The PDK used here is IHP SG13G2 with a modified .lib file: the timing, capacitance and power values were changed, while the .lef, .gds and wire RC files are unchanged. All results below are for the modified .lib, and differ from what the original PDK gives.

==> src/rtl/cam_sensor_emulator.sv <==
// Parallel-port camera sensor stand-in: PIXCLK = CLK/2 with FRAME_VALID/LINE_VALID/DATA
// timing and blanking that mimic the sensor, plus selectable test patterns.
module cam_sensor_emulator #(
   parameter int H        = 752,
   parameter int V        = 480,
   parameter int H_BLANK  = 94,
   parameter int V_BLANK  = 45,
   parameter int FV_LEAD  = 4,
   parameter int FV_TRAIL = 4
) (
   input  logic       CLK,
   input  logic       RST,
   input  logic       ENABLE,
   input  logic [1:0] PATTERN,
   output logic       PIXCLK,
   output logic       FRAME_VALID,
   output logic       LINE_VALID,
   output logic [9:0] DATA,
   output logic [7:0] FRAME_COUNT,
   output logic       BUSY
);

   localparam int VB_TICKS = V_BLANK * (H + H_BLANK);
   localparam int T_MAX0   = (VB_TICKS > FV_LEAD) ? VB_TICKS : FV_LEAD;
   localparam int T_MAX    = (T_MAX0 > FV_TRAIL) ? T_MAX0 : FV_TRAIL;
   localparam int CW       = (H > 1) ? $clog2(H) : 1;
   localparam int LW       = (V > 1) ? $clog2(V) : 1;
   localparam int TW       = $clog2(T_MAX + 1);

   localparam logic [CW-1:0] COL_LAST  = CW'(H - 1);
   localparam logic [LW-1:0] LINE_LAST = LW'(V - 1);
   localparam logic [TW-1:0] LEAD_LAST = TW'(FV_LEAD - 1);
   localparam logic [TW-1:0] HB_LAST   = TW'(H_BLANK - 1);
   localparam logic [TW-1:0] TR_LAST   = TW'(FV_TRAIL - 1);
   localparam logic [TW-1:0] VB_LAST   = TW'(VB_TICKS - 1);

   localparam logic [2:0] ST_IDLE   = 3'd0;
   localparam logic [2:0] ST_LEAD   = 3'd1;
   localparam logic [2:0] ST_ACTIVE = 3'd2;
   localparam logic [2:0] ST_HBLANK = 3'd3;
   localparam logic [2:0] ST_TRAIL  = 3'd4;
   localparam logic [2:0] ST_VBLANK = 3'd5;

   logic          ph_r;
   logic [2:0]    state_r, state_s;
   logic [CW-1:0] col_r, col_s, col_inc_s;
   logic [LW-1:0] line_r, line_s, line_inc_s;
   logic [TW-1:0] tmr_r, tmr_s;
   logic [1:0]    pat_r, pat_s;
   logic          fv_r, fv_s;
   logic          lv_r, lv_s;
   logic [9:0]    data_r, data_s;
   logic [7:0]    fc_r, fc_s;
   logic          busy_r;

   function automatic logic [9:0] pixel_value(input logic [1:0] pat, input logic [CW-1:0] col,
                                              input logic [LW-1:0] line, input logic [7:0] fc);
      logic [9:0] c10;
      logic [9:0] l10;
      logic [9:0] v;
      c10 = 10'(col);
      l10 = 10'(line);
      case (pat)
         2'd0:    v = c10;
         2'd1:    v = l10;
         2'd2:    v = (c10[3] ^ l10[3]) ? 10'h3FF : 10'h000;
         2'd3:    v = {fc, 2'b00};
         default: v = 10'h000;
      endcase
      return v;
   endfunction

   assign col_inc_s  = col_r + 1'b1;
   assign line_inc_s = line_r + 1'b1;

   // Next-state and next-output logic; everything holds except on the ph 1->0 tick.
   always_comb begin
      state_s = state_r;
      col_s   = col_r;
      line_s  = line_r;
      tmr_s   = tmr_r;
      pat_s   = pat_r;
      fv_s    = fv_r;
      lv_s    = lv_r;
      data_s  = data_r;
      fc_s    = fc_r;
      if (ph_r) begin
         case (state_r)
            ST_IDLE: begin
               if (ENABLE) begin
                  state_s = ST_LEAD;
                  fv_s    = 1'b1;
                  pat_s   = PATTERN;
                  line_s  = {LW{1'b0}};
                  tmr_s   = {TW{1'b0}};
               end else begin
                  state_s = ST_IDLE;
               end
            end
            ST_LEAD: begin
               if (tmr_r == LEAD_LAST) begin
                  state_s = ST_ACTIVE;
                  lv_s    = 1'b1;
                  col_s   = {CW{1'b0}};
                  data_s  = pixel_value(pat_r, {CW{1'b0}}, line_r, fc_r);
               end else begin
                  tmr_s = tmr_r + 1'b1;
               end
            end
            ST_ACTIVE: begin
               if (col_r == COL_LAST) begin
                  lv_s    = 1'b0;
                  data_s  = 10'h000;
                  tmr_s   = {TW{1'b0}};
                  state_s = (line_r == LINE_LAST) ? ST_TRAIL : ST_HBLANK;
               end else begin
                  col_s  = col_inc_s;
                  data_s = pixel_value(pat_r, col_inc_s, line_r, fc_r);
               end
            end
            ST_HBLANK: begin
               if (tmr_r == HB_LAST) begin
                  state_s = ST_ACTIVE;
                  line_s  = line_inc_s;
                  lv_s    = 1'b1;
                  col_s   = {CW{1'b0}};
                  data_s  = pixel_value(pat_r, {CW{1'b0}}, line_inc_s, fc_r);
               end else begin
                  tmr_s = tmr_r + 1'b1;
               end
            end
            ST_TRAIL: begin
               if (tmr_r == TR_LAST) begin
                  state_s = ST_VBLANK;
                  fv_s    = 1'b0;
                  fc_s    = fc_r + 1'b1;
                  tmr_s   = {TW{1'b0}};
               end else begin
                  tmr_s = tmr_r + 1'b1;
               end
            end
            ST_VBLANK: begin
               // ENABLE only matters here, so a frame in flight always completes.
               if (tmr_r == VB_LAST) begin
                  if (ENABLE) begin
                     state_s = ST_LEAD;
                     fv_s    = 1'b1;
                     pat_s   = PATTERN;
                     line_s  = {LW{1'b0}};
                     tmr_s   = {TW{1'b0}};
                  end else begin
                     state_s = ST_IDLE;
                  end
               end else begin
                  tmr_s = tmr_r + 1'b1;
               end
            end
            default: begin
               state_s = ST_IDLE;
               fv_s    = 1'b0;
               lv_s    = 1'b0;
               data_s  = 10'h000;
            end
         endcase
      end else begin
         state_s = state_r;
      end
   end

   // State and output registers; asynchronous reset aborts any frame in progress.
   always_ff @(posedge CLK or negedge RST) begin
      if (!RST) begin
         ph_r    <= 1'b0;
         state_r <= ST_IDLE;
         col_r   <= {CW{1'b0}};
         line_r  <= {LW{1'b0}};
         tmr_r   <= {TW{1'b0}};
         pat_r   <= 2'd0;
         fv_r    <= 1'b0;
         lv_r    <= 1'b0;
         data_r  <= 10'h000;
         fc_r    <= 8'd0;
         busy_r  <= 1'b0;
      end else begin
         ph_r    <= ~ph_r;
         state_r <= state_s;
         col_r   <= col_s;
         line_r  <= line_s;
         tmr_r   <= tmr_s;
         pat_r   <= pat_s;
         fv_r    <= fv_s;
         lv_r    <= lv_s;
         data_r  <= data_s;
         fc_r    <= fc_s;
         busy_r  <= (state_s != ST_IDLE);
      end
   end

   assign PIXCLK      = ph_r;
   assign FRAME_VALID = fv_r;
   assign LINE_VALID  = lv_r;
   assign DATA        = data_r;
   assign FRAME_COUNT = fc_r;
   assign BUSY        = busy_r;

endmodule

==> config.mk <==
export PLATFORM = ihp-sg13g2
export DESIGN_NAME = cam_sensor_emulator
export DESIGN_NICKNAME = d
export VERILOG_FILES = /design/src/rtl/cam_sensor_emulator.sv
export SDC_FILE = /design/constraint.sdc
export NUM_CORES = 1
export LEC_CHECK = 0
export CAP_MARGIN = 20
export CORE_ASPECT_RATIO = 0.75
export CORE_MARGIN = 20
export CORE_UTILIZATION = 58
export DETAILED_ROUTE_END_ITERATION = 8
export DONT_BUFFER_PORTS = 1
export GPL_TIMING_DRIVEN = 0
export HOLD_SLACK_MARGIN = 0.05
export LIB_FILES = /design/modified/sg13g2_stdcell_typ_1p20V_25C.lib
export PLACE_DENSITY = 0.79
export SLEW_MARGIN = 20
export SYNTH_ARGS = -nofsm -noshare
export SYNTH_HDL_FRONTEND = slang
export SYNTH_SLANG_ARGS = --single-unit
==> constraint.sdc <==
create_clock -name CLK -period 2.1 [get_ports CLK]
set_clock_uncertainty 0.05 [all_clocks]
set_input_delay 0.21 -clock CLK [delete_from_list [all_inputs] [get_ports CLK]]
set_output_delay 0.21 -clock CLK [all_outputs]
set_load 0.02 [all_outputs]
==> ihp-sg13g2_excerpts/config.mk <==
# Some lines of ihp-sg13g2/config.mk
# A value set with ?= is a default, which the design's own settings replace.
export DONT_USE_CELLS += \
sg13g2_lgcp_1 \
sg13g2_sighold \
sg13g2_slgcp_1 \
sg13g2_dfrbp_2
export IO_PLACER_V ?= Metal2
export IO_PLACER_H ?= Metal3
export MIN_ROUTING_LAYER    ?= Metal2
export MAX_ROUTING_LAYER    ?= Metal5
==> ihp-sg13g2_excerpts/tech.lef <==
# Some lines of ihp-sg13g2/lef/sg13g2_tech.lef
LAYER Metal2
  TYPE ROUTING ;
  DIRECTION VERTICAL ;
  PITCH 0.48 ;
  WIDTH 0.20 ;
END Metal2
LAYER Metal3
  TYPE ROUTING ;
  DIRECTION HORIZONTAL ;
  PITCH 0.42 ;
  WIDTH 0.20 ;
END Metal3
LAYER Metal4
  TYPE ROUTING ;
  DIRECTION VERTICAL ;
  PITCH 0.48 ;
  WIDTH 0.20 ;
END Metal4
LAYER Metal5
  TYPE ROUTING ;
  DIRECTION HORIZONTAL ;
  PITCH 0.42 ;
  WIDTH 0.20 ;
END Metal5
# Some lines of ihp-sg13g2/lef/sg13g2_stdcell.lef
SITE CoreSite
  CLASS CORE ;
  SIZE 0.48 BY 3.78 ;
END CoreSite
==> ihp-sg13g2_excerpts/setRC.tcl <==
# Some lines of ihp-sg13g2/setRC.tcl
# Resistance in kohm and capacitance in pF, per um of wire. Final timing uses extracted values instead.
set_layer_rc -layer Metal2 -resistance 2.53519E-03 -capacitance 1.69121E-04
set_layer_rc -layer Metal3 -resistance 1.54329E-03 -capacitance 1.82832E-04
set_layer_rc -layer Metal4 -resistance 6.31424E-04 -capacitance 1.66454E-04
set_layer_rc -layer Metal5 -resistance 6.84051E-04 -capacitance 8.57431E-05
set_wire_rc -signal -resistance 2.07259E-03 -capacitance 1.73072E-04
set_wire_rc -clock -resistance 2.48603E-03 -capacitance 1.44812E-04
==> ihp-sg13g2_excerpts/modified/cells.lib <==
/* modified .lib: these are not the original PDK's values */
/* An excerpt, not the whole library; the values are the modified ones that the flow read. It holds,
   for a selection of cell families, the type with the most instances after synthesis (run 1). It
   also covers part of the worst setup path after synthesis (run 1). Some of that path's arcs have
   their delay table, with only the index points near the path's slews and loads. Where several
   tables fit an arc's edges, the slowest sets its delay; tables that set no delay on this path are
   left out. The other tables are samples, cut to their first index points. Everything else is left
   out. */
/* /design/modified/sg13g2_stdcell_typ_1p20V_25C.lib (modified) */
library (sg13g2_stdcell_typ_1p20V_25C) {
  delay_model : table_lookup;
  capacitive_load_unit (1,pf);
  leakage_power_unit : "1pW";
  time_unit : "1ns";
  voltage_unit : "1V";
  nom_voltage : 1.2;
  power_lut_template (POWER_7x7ds1) {
    variable_1 : input_transition_time;
    variable_2 : total_output_net_capacitance;
  }
  lu_table_template (TIMING_DELAY_7x7ds1) {
    variable_1 : input_net_transition;
    variable_2 : total_output_net_capacitance;
  }
  power_lut_template (passive_POWER_7x1ds1) {
    variable_1 : input_transition_time;
  }
  cell (sg13g2_a21oi_1) {
    area : 9.072;
    cell_leakage_power : 206.059;
    pin (Y) {
      direction : "output";
      function : "!((A1*A2)+B1)";
      max_capacitance : 0.3;
      timing () {
        related_pin : "A1";
        timing_sense : negative_unate;
        timing_type : combinational;
        cell_rise (TIMING_DELAY_7x7ds1) {
          index_1 ("0.0186, 0.0966, 0.174");
          index_2 ("0.001, 0.0234");
          values ( \
            "0.0661434, 0.251971", \
            "0.102433, 0.297738", \
            "0.122299, 0.336217" \
          );
        }
      }
    }
    pin (A1) {
      direction : "input";
      capacitance : 0.00373726;
    }
    pin (A2) {
      direction : "input";
      capacitance : 0.00378137;
    }
    pin (B1) {
      direction : "input";
      capacitance : 0.00356908;
    }
  }
  cell (sg13g2_and2_1) {
    area : 9.072;
    cell_leakage_power : 167.884;
    pin (X) {
      direction : "output";
      function : "(A*B)";
      max_capacitance : 0.3;
    }
    pin (A) {
      direction : "input";
      capacitance : 0.00305107;
    }
    pin (B) {
      direction : "input";
      capacitance : 0.00304334;
    }
  }
  cell (sg13g2_and3_1) {
    area : 12.7008;
    pin (X) {
      direction : "output";
      function : "(A*B*C)";
      max_capacitance : 0.3;
      timing () {
        related_pin : "C";
        timing_sense : positive_unate;
        timing_type : combinational;
        cell_rise (TIMING_DELAY_7x7ds1) {
          index_1 ("0.174, 0.3294, 0.6408");
          index_2 ("0.001, 0.0234");
          values ( \
            "0.259724, 0.391422", \
            "0.313616, 0.450393", \
            "0.391309, 0.538764" \
          );
        }
      }
    }
    pin (A) {
      direction : "input";
      capacitance : 0.00304286;
    }
    pin (B) {
      direction : "input";
      capacitance : 0.00301729;
    }
    pin (C) {
      direction : "input";
      capacitance : 0.00302698;
    }
  }
  cell (sg13g2_buf_1) {
    area : 7.2576;
    cell_leakage_power : 134.587;
    pin (X) {
      direction : "output";
      function : "A";
      max_capacitance : 0.3;
    }
    pin (A) {
      direction : "input";
      capacitance : 0.00248973;
    }
  }
  cell (sg13g2_buf_8) {
    area : 23.5872;
    pin (X) {
      direction : "output";
      function : "A";
      max_capacitance : 2.4;
      timing () {
        related_pin : "A";
        timing_sense : positive_unate;
        timing_type : combinational;
        cell_fall (TIMING_DELAY_7x7ds1) {
          index_1 ("0.0186, 0.0966");
          index_2 ("0.001, 0.1872");
          values ( \
            "0.0951916, 0.194162", \
            "0.151299, 0.252096" \
          );
        }
      }
    }
    pin (A) {
      direction : "input";
      capacitance : 0.00942236;
    }
  }
  cell (sg13g2_dfrbpq_1) {
    area : 48.9888;
    cell_leakage_power : 929.139;
    pin (Q) {
      direction : "output";
      function : "IQ";
      max_capacitance : 0.3;
      timing () {
        related_pin : "CLK";
        timing_sense : non_unate;
        timing_type : rising_edge;
        cell_fall (TIMING_DELAY_7x7ds1) {
          index_1 ("0.0186, 0.0966");
          index_2 ("0.001, 0.0234");
          values ( \
            "0.158914, 0.215392", \
            "0.197651, 0.254259" \
          );
        }
      }
    }
    pin (CLK) {
      direction : "input";
      capacitance : 0.00276968;
      internal_power () {
        rise_power (passive_POWER_7x1ds1) {
          index_1 ("0.0186, 0.0966, 0.174");
          values ( \
            "0.00762229, 0.00735574, 0.00737396" \
          );
        }
      }
    }
    pin (D) {
      direction : "input";
      capacitance : 0.00141962;
    }
    pin (RESET_B) {
      direction : "input";
      capacitance : 0.00508666;
    }
    ff (IQ,IQN) {
      clear : "RESET_B'";
      clocked_on : "CLK";
      next_state : "D";
    }
  }
  cell (sg13g2_inv_1) {
    area : 5.4432;
    cell_leakage_power : 109.626;
    pin (Y) {
      direction : "output";
      function : "!(A)";
      max_capacitance : 0.3;
      timing () {
        related_pin : "A";
        timing_sense : negative_unate;
        timing_type : combinational;
        cell_rise (TIMING_DELAY_7x7ds1) {
          index_1 ("0.0186, 0.0966");
          index_2 ("0.001, 0.0234, 0.039");
          values ( \
            "0.0271454, 0.112064, 0.169141", \
            "0.0525801, 0.16814, 0.227491" \
          );
        }
      }
    }
    pin (A) {
      direction : "input";
      capacitance : 0.0030395;
    }
  }
  cell (sg13g2_mux2_1) {
    area : 18.144;
    cell_leakage_power : 347.338;
    pin (X) {
      direction : "output";
      function : "(!S*A0)+(S*A1)";
      max_capacitance : 0.3;
      timing () {
        related_pin : "A0";
        timing_sense : positive_unate;
        timing_type : combinational;
        cell_rise (TIMING_DELAY_7x7ds1) {
          index_1 ("0.0186, 0.0966, 0.174");
          index_2 ("0.001, 0.0234, 0.039");
          values ( \
            "0.120532, 0.228273, 0.295996", \
            "0.174713, 0.282962, 0.350832", \
            "0.211583, 0.321194, 0.389282" \
          );
        }
      }
    }
    pin (A0) {
      direction : "input";
      capacitance : 0.00286397;
    }
    pin (A1) {
      direction : "input";
      capacitance : 0.00297115;
    }
    pin (S) {
      direction : "input";
      capacitance : 0.00520182;
    }
  }
  cell (sg13g2_nand2_1) {
    area : 7.2576;
    cell_leakage_power : 112.931;
    pin (Y) {
      direction : "output";
      function : "!(A*B)";
      max_capacitance : 0.3;
      timing () {
        related_pin : "B";
        timing_sense : negative_unate;
        timing_type : combinational;
        cell_fall (TIMING_DELAY_7x7ds1) {
          index_1 ("0.3294, 0.6408");
          index_2 ("0.001, 0.0234");
          values ( \
            "0.107106, 0.2872", \
            "0.135401, 0.379662" \
          );
        }
      }
      internal_power () {
        related_pin : "B";
        rise_power (POWER_7x7ds1) {
          index_1 ("0.0186, 0.0966");
          index_2 ("0.001, 0.0234");
          values ( \
            "0.00180306, 0.00193944", \
            "0.00166205, 0.00181361" \
          );
        }
      }
    }
    pin (A) {
      direction : "input";
      capacitance : 0.00360741;
    }
    pin (B) {
      direction : "input";
      capacitance : 0.00372265;
    }
  }
  cell (sg13g2_nor2_1) {
    area : 7.2576;
    cell_leakage_power : 106.142;
    pin (Y) {
      direction : "output";
      function : "!(A+B)";
      max_capacitance : 0.3;
    }
    pin (A) {
      direction : "input";
      capacitance : 0.00304068;
    }
    pin (B) {
      direction : "input";
      capacitance : 0.00291906;
    }
  }
  cell (sg13g2_nor4_2) {
    area : 21.7728;
    pin (Y) {
      direction : "output";
      function : "!(A+B+C+D)";
      max_capacitance : 0.6;
      timing () {
        related_pin : "B";
        timing_sense : negative_unate;
        timing_type : combinational;
        cell_rise (TIMING_DELAY_7x7ds1) {
          index_1 ("0.0966, 0.174");
          index_2 ("0.001, 0.0468");
          values ( \
            "0.19634, 0.607783", \
            "0.220943, 0.639422" \
          );
        }
      }
    }
    pin (A) {
      direction : "input";
      capacitance : 0.00575888;
    }
    pin (B) {
      direction : "input";
      capacitance : 0.00571716;
    }
    pin (C) {
      direction : "input";
      capacitance : 0.00567206;
    }
    pin (D) {
      direction : "input";
      capacitance : 0.00553397;
    }
  }
  cell (sg13g2_o21ai_1) {
    area : 9.072;
    cell_leakage_power : 296.338;
    pin (Y) {
      direction : "output";
      function : "!((A1+A2)*B1)";
      max_capacitance : 0.3;
      timing () {
        related_pin : "A1";
        timing_sense : negative_unate;
        timing_type : combinational;
        cell_rise (TIMING_DELAY_7x7ds1) {
          index_1 ("0.0186, 0.0966, 0.174");
          index_2 ("0.001, 0.0234");
          values ( \
            "0.0728572, 0.243753", \
            "0.10393, 0.279075", \
            "0.124134, 0.309304" \
          );
        }
      }
      internal_power () {
        related_pin : "B1";
        rise_power (POWER_7x7ds1) {
          index_1 ("0.0186, 0.0966");
          index_2 ("0.001, 0.0234");
          values ( \
            "0.00162257, 0.00211461", \
            "0.00147563, 0.00188848" \
          );
        }
      }
    }
    pin (A1) {
      direction : "input";
      capacitance : 0.00448416;
    }
    pin (A2) {
      direction : "input";
      capacitance : 0.004443;
    }
    pin (B1) {
      direction : "input";
      capacitance : 0.00426881;
    }
  }
  cell (sg13g2_or2_1) {
    area : 9.072;
    cell_leakage_power : 162.002;
    pin (X) {
      direction : "output";
      function : "(A+B)";
      max_capacitance : 0.3;
      timing () {
        related_pin : "A";
        timing_sense : positive_unate;
        timing_type : combinational;
        cell_rise (TIMING_DELAY_7x7ds1) {
          index_1 ("0.0186, 0.0966");
          index_2 ("0.001, 0.0234");
          values ( \
            "0.081168, 0.176171", \
            "0.134684, 0.23044" \
          );
        }
      }
    }
    pin (A) {
      direction : "input";
      capacitance : 0.00353031;
    }
    pin (B) {
      direction : "input";
      capacitance : 0.00328488;
    }
  }
  cell (sg13g2_xnor2_1) {
    area : 14.5152;
    cell_leakage_power : 251.249;
    pin (Y) {
      direction : "output";
      function : "!(A^B)";
      max_capacitance : 0.3;
      timing () {
        related_pin : "B";
        timing_sense : positive_unate;
        timing_type : combinational;
        when : "A";
        cell_fall (TIMING_DELAY_7x7ds1) {
          index_1 ("0.0186, 0.0966, 0.174");
          index_2 ("0.001, 0.0234");
          values ( \
            "0.0784145, 0.177877", \
            "0.113314, 0.215407", \
            "0.135975, 0.239329" \
          );
        }
      }
    }
    pin (A) {
      direction : "input";
      capacitance : 0.00764563;
    }
    pin (B) {
      direction : "input";
      capacitance : 0.0069201;
    }
  }
}
Results with the modified .lib:
**Word level (Yosys, flattened, before mapping)**

Cells that the tools add are included.

- Multiplexer cells: 45
- Reduce and logical (&&, ||, !) cells: 17
- Eq/ne operators: 21
- Bitwise logic cells: 4
- Add/subtract/negate cells: 4

Operators by type and width:

| kind | count |
|---|---|
| 10-bit one-hot mux with 4 select lines | 4 |
| 16-bit two-way mux | 6 |
| 16-bit one-hot mux with 6 select lines | 1 |
| 10-bit two-way mux | 9 |
| 10-bit one-hot mux with 3 select lines | 1 |
| 9-bit two-way mux | 3 |
| 9-bit one-hot mux with 3 select lines | 1 |
| 3-bit two-way mux | 7 |
| 3-bit one-hot mux with 6 select lines | 1 |
| 16-bit by 1-bit adder with 16-bit output (second input constant) | 1 |
| 16-bit == test (second input constant) | 1 |
| 16-bit by 2-bit == test with 1-bit output (second input constant) | 1 |
| 16-bit by 7-bit == test with 1-bit output (second input constant) | 1 |
| 2-bit != test (second input constant) | 8 |
| 5-bit AND reduction | 3 |
| 4-bit AND reduction | 3 |
| 10-bit by 1-bit adder with 10-bit output (second input constant) | 1 |
| 10-bit == test (second input constant) | 1 |
| 9-bit by 1-bit adder with 9-bit output (second input constant) | 1 |
| 9-bit == test (second input constant) | 1 |
| 3-bit nonzero test | 3 |
| 8-bit by 1-bit adder with 8-bit output (second input constant) | 1 |
| 1-bit one-hot mux with 4 select lines | 2 |
| 1-bit two-way mux | 7 |
| 15 further kinds | 23 |

- Output and inout bits: 22
- Word-level logic and storage cells: 102
- Register bits after elaboration: 62

**Longest topological paths before layout**

Gate-level depths: netlist (run 1).

- Depth in word-level cells: 6
- Mapped depth: 10

**Worst setup path before layout (run 1)**

No wires, ideal clock.

- Path kind: register to register
- Start: register tmr_r[2]
- End: register fc_r[7], in the netlist FRAME_COUNT[7]
- Path slack: 55 ps
- Library setup time: 130 ps
- Clock period less this slack: 2045 ps
- Data arrival time: 1864 ps
- Path buffers: 1
- Cell stages (with the launch flop): 8
- Cell sequence: dfrbpq_1 -> buf_8 -> nor4_1 -> nand2_1 -> nor4_2 -> and3_1 -> nand3_1 -> xnor2_1

- Word-level cells in the longest chain between the ends: 2

RTL lines:

| item | RTL line | text |
|---|---|---|
| start: declaration | 48 | `logic [TW-1:0] tmr_r, tmr_s;` |
| start signal: assignment | 177 | `tmr_r <= {TW{1'b0}};` |
| start signal: assignment | 189 | `tmr_r <= tmr_s;` |
| 16-bit by 2-bit == test with 1-bit output | 133 | `if (tmr_r == TR_LAST) begin` |
| 3-bit AND reduction (no line) | - |  |
| end signal: assignment | 194 | `fc_r <= fc_s;` |
| end: declaration | 53 | `logic [7:0] fc_r, fc_s;` |

No other way between the ends.
A chain may end at the register's enable or synchronous reset.

**Worst setup path in the final report (run 1)**

- Start: register col_r[4]
- End: register col_r[9]

- Word-level cells in the longest chain between the ends: 3
- Elaborated cells between the ends (all ways): 6
- Those cells by class: 1 x add/sub; 2 x eq/ne; 2 x mux; 1 x reduce/logical

RTL lines:

| item | RTL line | text |
|---|---|---|
| start: declaration | 46 | `logic [CW-1:0] col_r, col_s, col_inc_s;` |
| start signal: assignment | 175 | `col_r <= {CW{1'b0}};` |
| start signal: assignment | 187 | `col_r <= col_s;` |
| 10-bit by 1-bit adder with 10-bit output or 10-bit == test (tied branches) | 73, 111 |  |
| 10-bit two-way mux or 2-bit != test (tied branches) | - |  |
| 10-bit one-hot mux with 3 select lines or 5-bit AND reduction (tied branches) | - |  |

Parallel ways exist; a longest one is shown, timed or not. The select of a mux whose other input is x is not followed.

**The excerpt's cells in the synthesized netlist (run 1)**

Instances and area:

| cell | count | area of all instances (µm²) |
|---|---|---|
| dfrbpq_1 | 62 | 3037.3 |
| nand2_1 | 52 | 377.4 |
| o21ai_1 | 51 | 462.7 |
| nor2_1 | 37 | 268.5 |
| inv_1 | 32 | 174.2 |
| a21oi_1 | 25 | 226.8 |
| buf_1 | 21 | 152.4 |
| or2_1 | 17 | 154.2 |
| and2_1 | 11 | 99.8 |
| xnor2_1 | 9 | 130.6 |
| and3_1 | 9 | 114.3 |
| buf_8 | 5 | 117.9 |
| mux2_1 | 5 | 90.7 |
| nor4_2 | 3 | 65.3 |
| types not in the excerpt (20) | 226 | 2519.5 |
| all cells | 565 | 7991.7 |

**Cell delays on the worst setup path before layout (run 1)**

No wires, ideal clock.

- Path kind: register to register
- Clock arrival at the launching flip-flop: 0.0000 ns

Arc by arc:

| cell | arc | edges | input slew (ns) | load (pF) | cell delay (ns) | arrival at the output (ns) |
|---|---|---|---|---|---|---|
| dfrbpq_1 | CLK -> Q | rise -> fall | 0.0000 | 0.0093 | 0.1705 | 0.1705 |
| buf_8 | A -> X | fall -> fall | 0.0393 | 0.0306 | 0.1259 | 0.2964 |
| nor4_1 | A -> Y | fall -> rise | 0.0418 | 0.0117 | 0.3733 | 0.6697 |
| nand2_1 | B -> Y | rise -> fall | 0.3811 | 0.0124 | 0.2084 | 0.8782 |
| nor4_2 | B -> Y | fall -> rise | 0.1461 | 0.0141 | 0.3307 | 1.2088 |
| and3_1 | C -> X | rise -> rise | 0.2857 | 0.0148 | 0.3821 | 1.5909 |
| nand3_1 | C -> Y | rise -> fall | 0.1367 | 0.0069 | 0.1508 | 1.7417 |
| xnor2_1 | B -> Y | fall -> fall | 0.1207 | 0.0014 | 0.1223 | 1.8640 |

- Data arrival time: 1.8640 ns
- Data required time: 1.9195 ns
- Path slack: 0.0554 ns

Results with the modified .lib:
==> impl_metrics.ini, run 1 <==
[hold_path]
holdCritPathClass = input port to flop
min_to = tmr_r[10]
whs_path_depth = 3
min_from = ENABLE

[final_layout]
regArea_um2 = 3080
fill_cells = 459
fin_area_um2 = 10300
nNetsFinal = 726
syn2layout_area_growth_pct = 28.3
drive_gt1_share_pct = 23.4
multi_input_area_um2 = 4520
final_cells = 721
diodes = 0

[floorplan]
die_h_um = 142
io_pins = 27
floorplan.core_area_um2 = 13300
rows = 26
initial_core_util_pct = 60.1
die_w_um = 176
nWellTaps = 0
dieArea_um2 = 24900

[outcome]
failed_checks = max-fanout violations, negative setup slack
status = finished, violations left

[synth]
synth_comb_area_leader = simple AND/OR/NAND/NOR gates
syn_area_per_cell_um2 = 14.1
synth_mux_area_share_pct = 1.14
synth_area_um2 = 7990
ys_seq_area_share_pct = 38.0
synthesis.nets = 570
yosys.area_share.xor_xnor_pct = 3.09
synthCells = 565
synth-simple-area-share_pct = 31.3
ys.flop_type = dfrbpq_1
yosysUniqueCellTypes = 34
synth_warnings = 1
synth-seq-cells = 62
synth_compound_area_share_pct = 17.8

[place]
hpwl_um = 13900
place_congestion = 0.515
io_buffers = 0
dp_worst_setup_slack_ns = -1.16
placed_cell_area_um2 = 8220
placed_cells = 596

[critical_path]
reg2reg_depth = 10
path_delay_family = buffers and inverters
crit_path_end_kind = flop
cp_num_buf_inv = 5
path_max_fanout = 8
r2r-start = col_r[4]
path_depth = 10
worstSetupPathType = flop to flop
cp_cell_sequence = buf_1 > nor4_2 > buf_1 > nor2_1 > buf_2 > buf_4 > nand2_2 > buf_4 > nor3_1 > a21o_1
cp-start-kind = flop
rr_endpoint = col_r[9]
worstPathArrival_ns = 2.78
slowest_stage = buf_1
worst-r2r-setup-slack_ns = -0.28
required_ns = 2.49
slowest_delay_ns = 0.28

[clock_tree]
cts_buffer_depth = 2
cts.sinks = 62
clk_latency_ns = 0.57
cts_buffers = 17
cts-htree-levels = 4
clkTransAtPathRegs_ns = 0.06
cts_tree = done
cts-root-buf = buf_4

[global_routing]
grt_pass1_wl_um = 32000
antenna_found_initial = 0
grt.total_usage_pct = 11.4
grt_max_degree = 63
grt_overflow = 0
grt_pass1_vias = 4792

[sta]
period_minus_slack_ns = 2.38
tns_ns = -7.01
hold_viol = 0
worst_pin_slew_ns = 0.604
setup-violations-final = 50
drv_fanout = 2
setup_ws_ns = -0.284
fin_crit_sh_pct = 114
clock.fmax_ghz = 0.419
relSlewSlack_pct = 75.9
rsz0062_at_grt = true
slew_violations = 0

[route]
antenna_left = 0
drtIter0Drc = 897
vias_per_cell = 8.08
routed-via-count = 5823
wl_um = 25800
first_pass_iters = 5
remaining_drc_errors = 0
post_drt_wl_per_cell_um = 35.7

[power_and_ir_drop]
peakVddDrop_mv = 2.17
p_leak_uw = 0.405
power_density_nw_per_um2 = 190
total_power_uw = 1950

[job]
max_cap_violations = 0
==> per-stage QoR <==
step           util [%]  hold slack, ns
2_1_floorplan         -           0.260
3_3_place_gp       60.1           0.274
3_5_place_dp       61.8           0.295
4_1_cts            72.2          -0.283
5_1_grt            77.1           0.226
6_report           77.1           0.243
==> placed cells by master (no fill, tap or decap), types with 9 or more instances in the layout <==
cell type and n:
buf_1 112, o21ai_1 51, nand2_1 40, dfrbpq_1 39, buf_8 37, nand3_1 32, inv_1 31, buf_2 31
nor2_1 30, dfrbpq_2 23, a21o_1 22, nand4_1 20, a21oi_1 20, a22oi_1 19, or2_1 16, buf_4 15
nor3_1 15, a221oi_1 14, nand2_2 12, nand2b_1 12, nor4_2 11, nand3b_1 11, and2_1 9, xnor2_1 9
==> sequential cells by signal, summed over array words and instances, names as in the netlist, 2 cells and up <==
name,count
tmr_r,16
DATA,10
pat_r,2
FRAME_COUNT,8
line_r,9
col_r,10
state_r,3
==> where the power goes <==
group	total (uW)	switching, uW	internal, uW
combinational	23.4	16.6	6.66
clock	866	378	488
sequential	1060	0	1060
==> final cells by class <==
type / count / share of cell area (%)
timing repair buffer: 158 / 17.1
multi-input combinational: 423 / 44.1
clock buffer: 19 / 4.00
buffer: 27 / 3.08
sequential: 62 / 30.0
inverter: 32 / 1.72
==> cells in the mapped netlist (4+ instances only) <==
master	instances	area [um^2]
nor2b_1	10	90.7
xor2_1	8	116
nand3b_1	11	140
nor3_1	22	200
a221oi_1	14	203
and2_1	11	99.8
a21o_1	23	292
a22oi_1	19	206
and3_1	9	114
mux2_1	5	90.7
buf_8	5	118
and4_1	4	58.1
nand2b_1	13	118
xnor2_1	9	131
buf_2	13	118
nand3_1	32	290
o21ai_1	51	463
nor4_1	15	163
or2_1	17	154
a21oi_1	25	227
or3_1	5	63.5
inv_1	32	174
nand4_1	20	218
nor2_1	37	269
dfrbpq_1	62	3040
buf_4	9	131
nand2_1	52	377
buf_1	21	152
==> metal layers <==
layer / routed length, um / vias up / part of all wire (%) / GRT usage [%]
Metal1: - / 2360 / - / -
Metal2: 9400 / 2601 / 36 / 25.2
Metal3: 11200 / 729 / 43 / 20.1
Metal4: 4370 / 133 / 17 / 0.804
Metal5: 823 / - / 3.2 / 0.0845
==> worst register-to-register path: stages (launching register included) <==
cell	delay, ns
dfrbpq_1	0.19
buf_1	0.28
nor4_2	0.22
buf_1	0.19
nor2_1	0.17
buf_2	0.22
buf_4	0.22
nand2_2	0.13
buf_4	0.21
nor3_1	0.21
a21o_1	0.17
==> kinds of logic (layout without fill, tap and decap cells) <==
kind of cell | Yosys count | in the layout
compound gates | 134 | 134
xor+xnor | 17 | 17
buf+inv | 80 | 236
flops | 62 | 62
mux | 5 | 5
simple gates | 267 | 267
==> what timing repair did <==
item / CTS / global route
setup buffers: 62 / 65
hold buffers: 3 / 2
setup endpoints to repair: 60 / 55
gates resized for setup: 124 / 50
pin swaps: 36 / 46
hold endpoints to repair: 69 / 62
==> worst max-delay path by stage <==
| stage | startpoint | to | slack (ns) |
|---|---|---|---|
| final | col_r[4] | col_r[9] | -0.28 |
| after floorplan | tmr_r[2] | FRAME_COUNT[7] | 0.06 |
| after detailed placement | col_r[0] | col_r[3] | -1.16 |
| after global routing | col_r[7] | tmr_r[12] | -0.34 |
| after CTS | col_r[0] | tmr_r[0] | -0.11 |
| after global placement | tmr_r[2] | LINE_VALID | -0.33 |
No activity file was read; power rests on OpenSTA's default activity.
==> inputs of run 2 (changes only) <==
--- a/config.mk
+++ b/config.mk
@@ -6,7 +6,7 @@
 export NUM_CORES = 1
 export LEC_CHECK = 0
 export CAP_MARGIN = 20
-export CORE_ASPECT_RATIO = 0.75
+export CORE_ASPECT_RATIO = 1.2
 export CORE_MARGIN = 20
 export CORE_UTILIZATION = 58
 export DETAILED_ROUTE_END_ITERATION = 8
Results with the modified .lib:
==> run 2 against run 1 <==
Net effect:
- the run still ends with max-fanout violations, negative setup slack unresolved
- sequential share of layout area increased by 0.49 points
- setup slack better by 0.12 ns
- maximum frequency is 5.5% higher
- clock power down 2.8%
- sequential power barely moved
- total power is 1.2% lower
- critical path depth fell by 3
- non-clock buffer count fell by 16
- core utilization fell by 1.4 points
- critical path type unchanged
- largest power group unchanged
==> impl_metrics.ini, run 2 (same netlist as run 1, synthesis figures left out) <==
[critical_path]
reg2reg_depth = 7
slowest_delay_ns = 0.38
crit_path_end_kind = flop
worstPathArrival_ns = 2.67
required_ns = 2.51
cp_num_buf_inv = 1
worst-r2r-setup-slack_ns = -0.16
path_max_fanout = 8
rr_endpoint = tmr_r[7]
cp-start-kind = flop
worstSetupStartpoint = tmr_r[9]
path_delay_family = simple AND/OR/NAND/NOR gates
r2r-start = tmr_r[9]
worstSetupPathType = flop to flop
cp_cell_sequence = or4_1 > nor4_1 > a21oi_1 > buf_4 > nand2_1 > and4_1 > o21ai_1
slowest_stage = nor4_1

[final_layout]
final_common_cell = buf_1
syn2layout_area_growth_pct = 25.9
largest_reg_flops = 16
diodes = 0
final_cells = 705
top_register = tmr_r
drive_gt1_share_pct = 22.0
nNetsFinal = 710
fill_cells = 534
layout_common_cells = 102 x buf_1, 51 x o21ai_1, 43 x dfrbpq_1, 41 x nand2_1, 39 x buf_8

[floorplan]
io_pins = 27
die_w_um = 147
nWellTaps = 0
rows = 33
initial_core_util_pct = 60.1
floorplan.core_area_um2 = 13300
dieArea_um2 = 24800
die_h_um = 169

[route]
vias_per_cell = 7.54
antenna_left = 0
first_pass_iters = 6
wl_um = 20700
remaining_drc_errors = 0
post_drt_wl_per_cell_um = 29.3
routed-via-count = 5318
drtIter0Drc = 665

[global_routing]
grt.total_usage_pct = 10.5
grt_max_degree = 63
grt_pass1_vias = 4410
antenna_found_initial = 0
grt_overflow = 0
grt_pass1_wl_um = 29600

[power_and_ir_drop]
power_density_nw_per_um2 = 192
internal_power_uw = 1560
clockPowerShare_pct = 43.7
peakVddDrop_mv = 3.37
sw_frac_of_total_pct = 19.2
p_leak_uw = 0.399
p_seq_share_pct = 55.1
p_comb_share_pct = 1.2
p_sw_uw = 370

[sta]
period_minus_slack_ns = 2.26
worst_pin_slew_ns = 0.544
slew_violations = 0
timing.hold.ws_ns = 0.190
setup-violations-final = 47
drv_fanout = 2
tns_ns = -3.96
setup_ws_ns = -0.161
clock.fmax_ghz = 0.442
hold_viol = 0
relSlewSlack_pct = 78.3
rsz0062_at_grt = true
fin_crit_sh_pct = 108

[clock_tree]
clkTransAtPathRegs_ns = 0.06
cts_buffers = 17
clk_latency_ns = 0.58
cts-htree-levels = 4
cts_buffer_depth = 2
cts.sinks = 62
cts-root-buf = buf_4
cts_tree = done

[place]
hpwl_um = 13100
placed_cells = 596
place_congestion = 0.483
io_buffers = 0

[hold_path]
min_from = ENABLE
holdCritPathClass = input port to flop
whs_path_depth = 5
min_to = pat_r[1]

[outcome]
status = finished, violations left
failed_checks = max-fanout violations, negative setup slack

[job]
max_cap_violations = 0
[run 2: changes by cell type in the layout (fill, tap and decap cells not counted), moves of 3 or more]
cell / previous run / this run
buf_1: 112 / 102
dfrbpq_2: 23 / 19
dfrbpq_1: 39 / 43
buf_2: 31 / 27
buf_4: 15 / 12
[run 2: layout make-up]
cell class	count	area, um^2	area share, %
inverters	32	176	1.75
repair buffers	143	1620	16.1
flip-flops and latches	62	3070	30.5
clock buffers	19	410	4.07
plain buffers	26	298	2.96
multi-input cells	423	4490	44.6
[run 2: per-stage QoR]
stage	total power, uW	area (um^2)	utilization, %	setup WS [ns]
3_3_place_gp	1080	7990	60.1	-0.312
4_1_cts	1920	9430	71.0	-0.165
6_report	1930	10100	75.7	-0.161
2_1_floorplan	1080	7990	-	0.0555
5_1_grt	1990	10100	75.7	-0.303
3_5_place_dp	1080	8220	61.8	-1.06
[run 2: per-layer routing]
metal | track usage (%) | routed length, um | vias to the layer above
Metal1 | - | - | 2327
Metal2 | 29.6 | 9400 | 2371
Metal3 | 13.1 | 7340 | 595
Metal4 | 1.69 | 3840 | 25
Metal5 | 0 | 103 | -
[run 2: worst min-delay path, cell delays in order]
cell,delay (ns)
nor2b_1,0.14
nand3_1,0.09
o21ai_1,0.19
nand2_1,0.11
o21ai_1,0.05
[run 2: power groups by stage]
stage,combinational (uW),clock [uW],sequential (uW)
after detailed placement,1.20,0,1080
after CTS,4.38,854,1060
after global routing,25.0,901,1060
after floorplan,1.04,0,1080
after global placement,1.07,0,1080
final,22.8,842,1060
[run 2: worst max-delay path by stage]
stage                     endpoint  cells past startpoint
floorplan           FRAME_COUNT[7]                      7
finish                    tmr_r[7]                      7
global placement          tmr_r[4]                      9
global route             tmr_r[12]                      9
detailed placement        tmr_r[4]                     11
CTS                       tmr_r[4]                     10
[run 2: repair_timing]
item | in CTS | in global routing
gates resized for setup | 105 | 60
setup buffers | 54 | 59
pin swaps | 32 | 49
hold endpoints to repair | 68 | 62
hold buffers | 3 | 2
endpoints found under the setup margin | 59 | 55
